**src/rtl/uart_tx_arbiter_pkg.sv**
```systemverilog
// Shared definitions for the UART arbitration/dispatch blocks.
// FSM state encoding and the default packet terminator byte.
package uart_tx_arbiter_pkg;

   typedef enum logic [2:0] {
      ARB_IDLE,
      ARB_ISSUE,
      ARB_GUARD,
      ARB_DRAIN,
      ARB_LWAIT
   } arb_state_t;

   localparam logic [7:0] PKT_END_DFLT = 8'h0A;

endpackage

```
**src/rtl/uart_tx_arbiter_rr2.sv**
```systemverilog
// Two-way round-robin pick: on contention the pointer decides,
// otherwise the single requester wins.
module arb_rr2 (
   input  logic [1:0] req,
   input  logic       rr_ptr,
   output logic       grant,
   output logic       valid
);

   always_comb begin
      valid = |req;
      if (&req) begin
         grant = rr_ptr;
      end else begin
         grant = req[1];
      end
   end

endmodule

```
**src/rtl/uart_tx_arbiter.sv**
```systemverilog
// Shares one UART transmitter between two FWFT byte queues with
// round-robin arbitration and optional per-requester packet lock.
module uart_tx_arbiter
   import uart_tx_arbiter_pkg::*;
#(
   parameter logic [1:0]  LOCK_EN      = 2'b10,
   parameter logic [7:0]  PKT_END      = PKT_END_DFLT,
   parameter int unsigned MAX_PKT      = 64,
   parameter int unsigned LOCK_TIMEOUT = 1024
) (
   input  logic       clk,
   input  logic       i_rst_n,
   input  logic       i_empty_n_0,
   input  logic [7:0] i_data_0,
   output logic       o_pop_0,
   input  logic       i_empty_n_1,
   input  logic [7:0] i_data_1,
   output logic       o_pop_1,
   input  logic       i_tx_busy,
   output logic       o_tx_wr,
   output logic [7:0] o_tx_data,
   output logic       o_grant,
   output logic       o_locked
);

   localparam int unsigned CNT_W = $clog2(MAX_PKT + 1);
   localparam int unsigned IDL_W = $clog2(LOCK_TIMEOUT + 1);
   localparam logic [CNT_W-1:0] CNT_MAX   = CNT_W'(MAX_PKT);
   localparam logic [IDL_W-1:0] IDLE_LAST = IDL_W'(LOCK_TIMEOUT - 1);

   arb_state_t       state_q, state_d;
   logic             grant_q, grant_d;
   logic             rr_q, rr_d;
   logic             locked_q, locked_d;
   logic [CNT_W-1:0] cnt_q, cnt_d, cnt_inc;
   logic [IDL_W-1:0] idle_q, idle_d;
   logic             wr_q, wr_d;
   logic             pop0_q, pop0_d;
   logic             pop1_q, pop1_d;

   logic             pick_grant, pick_valid;
   logic             gnt_req;
   logic [7:0]       head;

   arb_rr2 u_rr2 (
      .req    ({i_empty_n_1, i_empty_n_0}),
      .rr_ptr (rr_q),
      .grant  (pick_grant),
      .valid  (pick_valid)
   );

   assign gnt_req   = grant_q ? i_empty_n_1 : i_empty_n_0;
   assign head      = grant_q ? i_data_1 : i_data_0;
   assign cnt_inc   = cnt_q + CNT_W'(1);
   assign o_tx_data = head;
   assign o_grant   = grant_q;
   assign o_locked  = locked_q;
   assign o_tx_wr   = wr_q;
   assign o_pop_0   = pop0_q;
   assign o_pop_1   = pop1_q;

   always_comb begin
      state_d  = state_q;
      grant_d  = grant_q;
      rr_d     = rr_q;
      locked_d = locked_q;
      cnt_d    = cnt_q;
      idle_d   = idle_q;
      case (state_q)
         ARB_IDLE: begin
            if (!i_tx_busy && pick_valid) begin
               state_d = ARB_ISSUE;
               grant_d = pick_grant;
            end
         end
         ARB_ISSUE: begin
            cnt_d    = cnt_inc;
            locked_d = LOCK_EN[grant_q] && (head != PKT_END) && (cnt_inc < CNT_MAX);
            state_d  = ARB_GUARD;
         end
         // busy only rises the cycle after the write, so skip one look
         ARB_GUARD: state_d = ARB_DRAIN;
         ARB_DRAIN: begin
            if (!i_tx_busy) begin
               if (locked_q) begin
                  if (gnt_req) begin
                     state_d = ARB_ISSUE;
                  end else begin
                     state_d = ARB_LWAIT;
                     idle_d  = '0;
                  end
               end else begin
                  state_d = ARB_IDLE;
                  cnt_d   = '0;
                  rr_d    = ~grant_q;
               end
            end
         end
         ARB_LWAIT: begin
            if (gnt_req) begin
               state_d = ARB_ISSUE;
               idle_d  = '0;
            end else if (idle_q == IDLE_LAST) begin
               state_d  = ARB_IDLE;
               locked_d = 1'b0;
               cnt_d    = '0;
               rr_d     = ~grant_q;
            end else begin
               idle_d = idle_q + IDL_W'(1);
            end
         end
         default: state_d = ARB_IDLE;
      endcase
      // strobes are registered, so they are derived from the next state
      wr_d   = (state_d == ARB_ISSUE);
      pop0_d = wr_d && !grant_d;
      pop1_d = wr_d && grant_d;
   end

   always_ff @(posedge clk or negedge i_rst_n) begin
      if (!i_rst_n) begin
         state_q  <= ARB_IDLE;
         grant_q  <= 1'b0;
         rr_q     <= 1'b0;
         locked_q <= 1'b0;
         cnt_q    <= '0;
         idle_q   <= '0;
         wr_q     <= 1'b0;
         pop0_q   <= 1'b0;
         pop1_q   <= 1'b0;
      end else begin
         state_q  <= state_d;
         grant_q  <= grant_d;
         rr_q     <= rr_d;
         locked_q <= locked_d;
         cnt_q    <= cnt_d;
         idle_q   <= idle_d;
         wr_q     <= wr_d;
         pop0_q   <= pop0_d;
         pop1_q   <= pop1_d;
      end
   end

endmodule
```
**config.mk**
```make
export PLATFORM = ihp-sg13g2
export DESIGN_NAME = uart_tx_arbiter
export DESIGN_NICKNAME = d
export VERILOG_FILES = /design/src/rtl/uart_tx_arbiter_pkg.sv /design/src/rtl/uart_tx_arbiter_rr2.sv /design/src/rtl/uart_tx_arbiter.sv
export SDC_FILE = /design/constraint.sdc
export NUM_CORES = 1
export LEC_CHECK = 0
export BUFFER_PORTS_ARGS = -buffer_cell sg13g2_buf_4
export CORE_MARGIN = 20
export CORE_UTILIZATION = 40
export DETAILED_ROUTE_END_ITERATION = 6
export PLACE_DENSITY = 0.64
export SKIP_CTS_REPAIR_TIMING = 1
export SLEW_MARGIN = 5
export SYNTH_ARGS = -nofsm -noshare
export SYNTH_HDL_FRONTEND = slang
export SYNTH_SLANG_ARGS = --single-unit
```
**constraint.sdc**
```tcl
create_clock -name clk -period 2.36 [get_ports clk]
set_clock_uncertainty 0.15 [all_clocks]
set_input_delay 0 -clock clk [delete_from_list [all_inputs] [get_ports clk]]
set_output_delay 0 -clock clk [all_outputs]
set_load 0.05 [all_outputs]
```
# After elaboration in Yosys (flattened, before gate mapping)

Index checks and enable logic that the tools add are counted.

Register bits after elaboration: 27
Logic and storage cells: 78
Output and inout bits: 13

Bitwise logic cells: 1
Equality and inequality tests: 14
Reduce and logical (&&, ||, !) cells: 17
Mux-type cells: 33
Add/subtract/negate cells: 2
Order comparisons: 2

Operators by type and width:

| cell                                                                    | number |
|---|---|
| 11-bit 2-to-1 mux                                                       | 5 |
| 7-bit 2-to-1 mux                                                        | 4 |
| 11-bit case mux with 2 select lines                                     | 1 |
| 7-bit case mux with 3 select lines                                      | 1 |
| 3-bit 2-to-1 mux                                                        | 6 |
| 3-bit case mux with 5 select lines                                      | 1 |
| 5-bit AND reduction                                                     | 3 |
| 1-bit 2-to-1 mux                                                        | 12 |
| 2-bit inequality test, second input constant                            | 6 |
| 11-bit by 1-bit adder with 11-bit output, second input constant         | 1 |
| 11-bit by 10-bit equality test with 1-bit output, second input constant | 1 |
| 8-bit 2-to-1 mux                                                        | 1 |
| 8-bit by 4-bit inequality test with 1-bit output, second input constant | 1 |
| 7-bit by 1-bit adder with 7-bit output, second input constant           | 1 |
| 7-bit < comparator, second input constant                               | 1 |
| 3-bit by 1-bit equality test with 1-bit output, second input constant   | 2 |
| 3-bit by 2-bit equality test with 1-bit output, second input constant   | 2 |
| 1-bit logical AND                                                       | 5 |
| 1-bit case mux with 2 select lines                                      | 2 |
| 2-bit nonzero test                                                      | 2 |
| 3-bit equality test, second input constant                              | 1 |
| 3-bit logical NOT                                                       | 1 |
| 3-bit inequality test, second input constant                            | 1 |
| 3-bit AND reduction                                                     | 1 |
| other kinds (6)                                                         | 7 |

# Logic depth before layout (Yosys ltp)

Gate-level depths: netlist of the first run.

Depth after elaboration: 7
Mapped depth: 7
Gate-level depth less buffers: 5

# Cells and area by module

A second synthesis of the first run with hierarchy kept.

Cell total of the unflattened synthesis: 171
Area, all modules: 2712.4 sq um

Modules (own cells, without submodules):

| module          | area each (sq um) | times used | cells each |
|---|---|---|---|
| uart_tx_arbiter | 2685.2            | 1          | 168 |
| arb_rr2         | 27.2              | 1          | 3 |

# Worst setup path after synthesis of the first run

Ideal clock, no wire load.

Kind: flip-flop to flip-flop
Start point: register grant_q, in the netlist o_grant
End point: register rr_q
Slack: 0.811 ns
Cell stages (with the launch flop): 8
Arrival: 1.281 ns
Required time: 2.092 ns
Path through: dfrbpq_1 > buf_16 > mux2_2 > or4_1 > a22oi_1 > buf_2 > nand2_2 > mux2_1

Cells in the longest elaborated chain, start to end: 4

Ends and longest elaborated chain:

| what                                | line                                          | RTL |
|---|---|---|
| start: declaration                  | uart_tx_arbiter.sv:32                         | `logic grant_q, grant_d;` |
| start signal: assignment            | uart_tx_arbiter.sv:133                        | `grant_q <= grant_d;` |
| 1-bit NOT                           | uart_tx_arbiter.sv:95, uart_tx_arbiter.sv:107 |  |
| 1-bit 2-to-1 mux (on tied branches) | uart_tx_arbiter.sv:103, uart_tx_arbiter.sv:85 |  |
| 1-bit 2-to-1 mux (on tied branches) | uart_tx_arbiter.sv:100, uart_tx_arbiter.sv:84 |  |
| 1-bit case mux with 2 select lines  | uart_tx_arbiter.sv:69                         | `case (state_q)` |
| end signal: assignment              | uart_tx_arbiter.sv:134                        | `rr_q <= rr_d;` |
| end: declaration                    | uart_tx_arbiter.sv:33                         | `logic rr_q, rr_d;` |

Parallel ways exist; a longest one is shown, timed or not. The select of a mux whose other input is x is not followed.
A chain may end at the register's enable or synchronous reset.

# Final worst setup path of the first run

Start point: register state_q[0]
End point: register pop0_q, in the netlist o_pop_0

RTL lines:

| what                     | line                   | RTL |
|---|---|---|
| start: declaration       | uart_tx_arbiter.sv:31  | `arb_state_t state_q, state_d;` |
| start signal: assignment | uart_tx_arbiter.sv:132 | `state_q <= state_d;` |
| 3-bit logical NOT        | uart_tx_arbiter.sv:69  |  |
| 1-bit 2-to-1 mux         | uart_tx_arbiter.sv:69  |  |
| net grant_d              | uart_tx_arbiter.sv:32  |  |
| 1-bit logical NOT        | uart_tx_arbiter.sv:116 | `pop0_d = wr_d && !grant_d;` |
| 1-bit logical AND        | uart_tx_arbiter.sv:116 |  |
| net pop0_d               | uart_tx_arbiter.sv:38  | `logic pop0_q, pop0_d;` |
| end signal: assignment   | uart_tx_arbiter.sv:139 | `pop0_q <= pop0_d;` |
| end: declaration         | uart_tx_arbiter.sv:38  |  |

The timed path passes the listed nets, and every way through them passes these cells.

==> metrics, run 1 <==
status=complete, but fails checks; violated checks=hold timing; WL final=approximately 5600 um; fin crit period=1.74 ns; critical path endpoint category=flop; largest family of logic cells by synthesized area=simple AND/OR/NAND/NOR gates; Final nets=around 250; Die Ht=125 um; Hold Path Class=in -> reg; worst r2r path cells=6; Worst-Skew Late Latency=between 0.15 and 0.2 ns; CP bufs+invs=2; post-synthesis xor/xnor area fraction=less than 1%; type of origin of the critical path=flop; initial antenna violation count=0; post-synthesis mux area share=8.25%; TritonCTS clock tree=done; Seq cells post-synth=27; Port Buffer Count=33; Max Clock Freq=573 MHz; post-synthesis cell type count=31; syn_area_per_cell=approximately 16 um2; Core Util, Final=52.3%; drt pass-1 iters=4; Levels on crit path=6; first-pass GRT wire length=8730 um; Mapped Nets=about 200; GP Congestion=0.486; family with the most delay on the worst path=buffers and inverters; DIE AREA=about 16,000 um2; net switching power=about 0.5 mW; Die W=between 100 and 150 um; HP Start=i_empty_n_0; # H-tree levels=2; Max Fanout on Critical Path=8; DRT antenna net count=0; Critical R2R Launch=state_q[0]; Power Density=476 nW/um2; CP max stage delay=~0.4 ns; # IOs=34; tapcell count=0; combinational share of power=a little under two fifths; final instance area=about 3500 um2; RSZ-0062 raised after global routing=no; Post-Syn Area=slightly below 3000 um2; Sw Share=roughly 31%; Starting Density=roughly 43%; internal power=roughly 1.2 mW; cells along the critical path=nor4_1, nand2_1, dlygate4sd3_1, a22oi_1, dlygate4sd3_1, nor2b_1; CORE AREA=between 6000 and 7000 um2; CTS root buf=buf_4; Final Total Pwr=1.67 mW; Critical path origin=state_q[0]; initial drt markers=74; dpl hpwl=between 4000 and 5000 um; Site Rows=21; per-cell routed wire length=roughly 25 um; Worst Setup Path Type=reg -> reg; routed vias/inst=roughly 6.1; Post-Synthesis Cells=between 150 and 200; most used cell, CP=dlygate4sd3_1; largest net degree at the start of global routing=9; DR DRC count=0; flop-to-flop setup slack=~0.6 ns; share of cells above drive strength 1=18.5%; Flop pwr share=~53%; grt ovf=0; number of max-cap violations=0; diode count=0; clk sinks=27; clock share of power=about a tenth; Worst-Margin Slew=approximately 0.37 ns; Num CTS Buffers=5; Hold Worst Slack=-0.0116 ns; Setup TNS=0 ns; Critical Path AT=roughly 1.7 ns; Setup Viol. Count Final=0; worst hold path depth=5; CP max stage cell=dlygate4sd3_1; endpoints failing hold=1; count of pins over their slew limit=0; worst path required time=about 2.3 ns; DP Area=between 3000 and 4000 um2; Area Overhead vs Synth=21.7%; Max IR drop VDD=0.00356 V; clock buffer depth=2; Period Utilization, post-route=between 70% and 80%; Yosys Warn Count=1; max-fanout violation count=0; sequential fraction of the synthesis area=a little under half; CTS clk-pin slew, worst paths=about 0.050 ns; Slew HR=a little under nine tenths; GRT Util Overall=between 4 and 5%; prevailing post-synth register cell=dfrbpq_1; Simple-Gate Fraction of Synth Area=~26%; Vias=roughly 1,400; Compound-Gate Fraction of Synth Area=between 10 and 15%; Leakage=215 nW; vias in the first global route=roughly 1,400
[sequential cells by signal, summed over array words and instances, names as in the netlist]
signal	count
idle_q	11
o_pop_0	1
rr_q	1
state_q	3
o_locked	1
o_tx_wr	1
o_grant	1
o_pop_1	1
cnt_q	7
[power by group through the flow]
stage | Clock (mW) | Combinational, mW | Sequential (mW)
2_1_floorplan | 0 | 0.416 | 0.917
3_3_place_gp | 0 | 0.593 | 0.883
3_5_place_dp | 0 | 0.602 | 0.889
4_1_cts | 0.176 | 0.602 | 0.882
5_1_grt | 0.193 | 0.669 | 0.895
6_report | 0.170 | 0.619 | 0.881
[kinds of logic (layout without fill, tap and decap cells)]
family / after synthesis / in the layout
DFF: 27 / 27
AOI/OAI and AO/OA: 41 / 41
buffers and inverters: 20 / 67
xor gates and xnor gates: 1 / 1
and+or+nand+nor: 78 / 78
muxes: 13 / 13
[area by class of cell]
class	count	area [um2]
Clock inverter	1	5.44
Fill cell	405	3200
Timing Repair Buffer	46	628
Inverter	15	81.6
Multi-Input combinational cell	133	1400
Clock buffer	5	72.6
Sequential cell	27	1320
[cells in the final DEF (no fill, tap or decap), types with 3 or more instances in the layout]
| cell type | synthesis | layout |
|---|---|---|
| nand3b_1 | 3 | 3 |
| nor3_1 | 3 | 3 |
| buf_1 | 1 | 7 |
| buf_4 | 0 | 38 |
| nor4_1 | 5 | 5 |
| and2_1 | 8 | 8 |
| nand3_1 | 4 | 4 |
| mux2_1 | 12 | 12 |
| and3_1 | 4 | 4 |
| dfrbpq_1 | 27 | 27 |
| dlygate4sd3_1 | 0 | 6 |
| nor2_1 | 17 | 17 |
| nand2b_1 | 6 | 6 |
| nand4_1 | 7 | 7 |
| a21o_1 | 6 | 6 |
| o21ai_1 | 13 | 13 |
| a21oi_1 | 15 | 15 |
| nor2b_1 | 3 | 3 |
| nand2_1 | 8 | 8 |
| inv_1 | 15 | 16 |
| a22oi_1 | 6 | 6 |
| or2_1 | 4 | 4 |
[synth_stat cells, types with 3 or more instances]
cell type	count	area share [%]
a21o_1	6	2.6
a21oi_1	15	4.7
a22oi_1	6	2.3
and2_1	8	2.5
and3_1	4	1.8
buf_2	3	0.94
dfrbpq_1	27	46
inv_1	15	2.8
mux2_1	12	7.6
nand2_1	8	2.0
nand2b_1	6	1.9
nand3_1	4	1.3
nand3b_1	3	1.3
nand4_1	7	2.6
nor2_1	17	4.3
nor2b_1	3	0.94
nor3_1	3	0.94
nor4_1	5	1.9
o21ai_1	13	4.1
or2_1	4	1.3
[worst min-delay path, cell delays in order]
cell and delay, ns:
buf_4 0.07, inv_1 0.03, a21oi_1 0.04, a22oi_1 0.08
and2_1 0.09
[path summary, 6_finish.rpt]
check	end
setup / recovery	o_pop_0
hold reg to reg	idle_q[10]
hold / removal	o_pop_1
setup reg to reg	o_pop_0
max in group asynchronous	cnt_q[5]
min in group asynchronous	o_grant
[layer usage]
layer   track usage (%)  part of all wire, %  routed length [um]
Metal2             13.3                   59                3260
Metal3             7.28                   39                2200
Metal4                0                  1.8                 100
Metal5                0                 0.23                  13
[stage by stage]
step                hold slack, ns  setup WS (ns)  cells
global route                0.0133          0.480    227
finish                     -0.0116          0.615    227
global placement            0.0600          0.871    215
CTS                         -0.145          0.828    221
floorplan                  -0.0530          0.811    180
detailed placement          0.0650          0.832    215
Note: power is estimated with default switching activity, not from simulation.
==> run 2, diff against run 1 <==
Clock period 2.36 ns to 1.7 ns, I/O delays scaled along.
==> run 2 against run 1 <==
The run still ends with hold timing unresolved; sequential power is 40% higher; count of clock-buffer cells in the layout stayed put; clock power is 40% higher; critical path depth is 1 higher; design area is 0.21% lower; worst setup slack worse by 0.50 ns; hold slack worse by 0.0086 ns; global-route usage is 0.12 points higher; non-clock buffer count stayed put; critical path type unchanged; largest cell class unchanged.
==> metrics, run 2 (synthesis gave the netlist of run 1 again) <==
Vias=1,404; first-pass GRT wire length=about 8900 um; Setup TNS=0 ns; GRT Util Overall=under 10%; Setup Viol. Count Final=0; Critical path origin=idle_q[5]; Period Utilization, post-route=93.5%; fin crit period=between 1.5 and 2 ns; TritonCTS clock tree=done; Max Clock Freq=629 MHz; initial antenna violation count=0; Reg with most FFs=idle_q; CTS clk-pin slew, worst paths=0.05 ns; critical path endpoint category=flop; Worst-Skew Late Latency=roughly 0.19 ns; share of cells above drive strength 1=between 10% and 20%; clk sinks=27; dpl hpwl=between 4000 and 5000 um; Max IR drop VDD=0.00440 V; Max Fanout on Critical Path=6; CTS root buf=buf_4; diode count=0; violated checks=hold timing; tapcell count=0; Port Buffer Count=33; Hold Path Class=in -> reg; Post-Place Setup Slack=between 0.2 and 0.3 ns; Hold Worst Slack=-0.0203 ns; # IOs=34; largest net degree at the start of global routing=9; count of pins over their slew limit=0; endpoints failing hold=1; # H-tree levels=2; most frequent cells in the layout=buf_4 (38), dfrbpq_1 (27), nor2_1 (17), inv_1 (16), a21oi_1 (15); Slew HR=~85%; Largest register FFs=11; GP Congestion=approximately 0.49; vias in the first global route=roughly 1,400; number of max-cap violations=0; flop-to-flop setup slack=0.11 ns; DR DRC count=0; Worst Setup EP=state_q[2]; worst r2r path cells=7; Final Total Pwr=2.33 mW; clock buffer depth=2; Starting Density=approximately 43%; DRT antenna net count=0; Site Rows=21; drt pass-1 iters=4; CORE AREA=around 6700 um2; Power Density=roughly 670 nW/um2; leading cell type in the layout, fill and taps excluded=buf_4; Die Ht=between 100 and 150 um; top flop regs=idle_q: 11 flops, cnt_q: 7 flops, state_q: 3 flops; DIE AREA=15,600 um2; Final nets=about 250; Critical R2R Launch=idle_q[5]; max-fanout violation count=0; Leakage=between 200 and 250 nW; Critical Path AT=about 1.5 ns; Final WS setup=0.111 ns; per-cell routed wire length=between 20 and 25 um; grt ovf=0; WL final=between 5000 and 6000 um; Worst Setup Path Type=reg -> reg; RSZ-0062 raised after global routing=no; initial drt markers=between 60 and 70; R2R Path End=state_q[2]; status=complete, but fails checks; Area Overhead vs Synth=21.5%; Num CTS Buffers=5; worst path required time=roughly 1.6 ns; routed vias/inst=6.19; Worst-Margin Slew=0.375 ns; type of origin of the critical path=flop; Die W=roughly 120 um
-- run 2: changes by cell type in the layout (fill, tap and decap cells not counted) --
cell           delta
buf_2             +1
dlygate4sd3_1     -1
-- run 2: metal layers --
metal / global-route usage [%] / vias to the layer above / routed length (um)
Metal2: 13.7 / 633 / 3280
Metal1: - / 752 / -
Metal4: 0 / 0 / 138
Metal5: 0 / - / 0
Metal3: 7.39 / 19 / 2230
-- run 2: through the flow --
stage / cells / hold slack, ns / area, um2 / utilization [%]
after floorplan: 180 / -0.0530 / 2880 / -
after global placement: 216 / 0.0657 / 3340 / 49.8
after detailed placement: 216 / 0.0652 / 3340 / 49.8
after CTS: 222 / -0.148 / 3420 / 51.0
after global routing: 227 / 0.0211 / 3500 / 52.2
final: 227 / -0.0203 / 3500 / 52.2
-- run 2: worst min-delay path by stage --
| stage | startpoint | slack (ns) | to | cells past startpoint |
|---|---|---|---|---|
| detailed placement | i_rst_n | 0.07 | state_q[1] | 1 |
| finish | i_empty_n_0 | -0.02 | o_pop_0 | 5 |
| CTS | i_rst_n | -0.15 | state_q[1] | 1 |
| global placement | i_rst_n | 0.07 | o_tx_wr | 1 |
| global route | i_empty_n_0 | 0.02 | o_pop_0 | 5 |
| floorplan | i_rst_n | -0.05 | cnt_q[0] | 0 |
-- run 2: final cells by class --
cell class              count  area [um2]
clock inverters             1        5.44
fillers                   403        3210
clock buffers               5        72.6
repair buffers             46         621
multi-input cells         133        1400
inverters                  15        81.6
flip-flops and latches     27        1320
-- run 2: worst max-delay path, cell delays in order, from the launching register on --
cell and delay [ns]:
dfrbpq_1 0.23, nand4_1 0.16, buf_1 0.14, nor3_2 0.24
nor2_1 0.08, a21oi_1 0.07, nor2_1 0.04, dlygate4sd3_1 0.37
-- run 2: where the power goes --
| group | switching (mW) | total, mW | internal (mW) |
|---|---|---|---|
| clock | 0.128 | 0.238 | 0.110 |
| combinational | 0.487 | 0.864 | 0.376 |
| sequential | 0.111 | 1.23 | 1.12 |
| total | 0.726 | 2.33 | 1.60 |
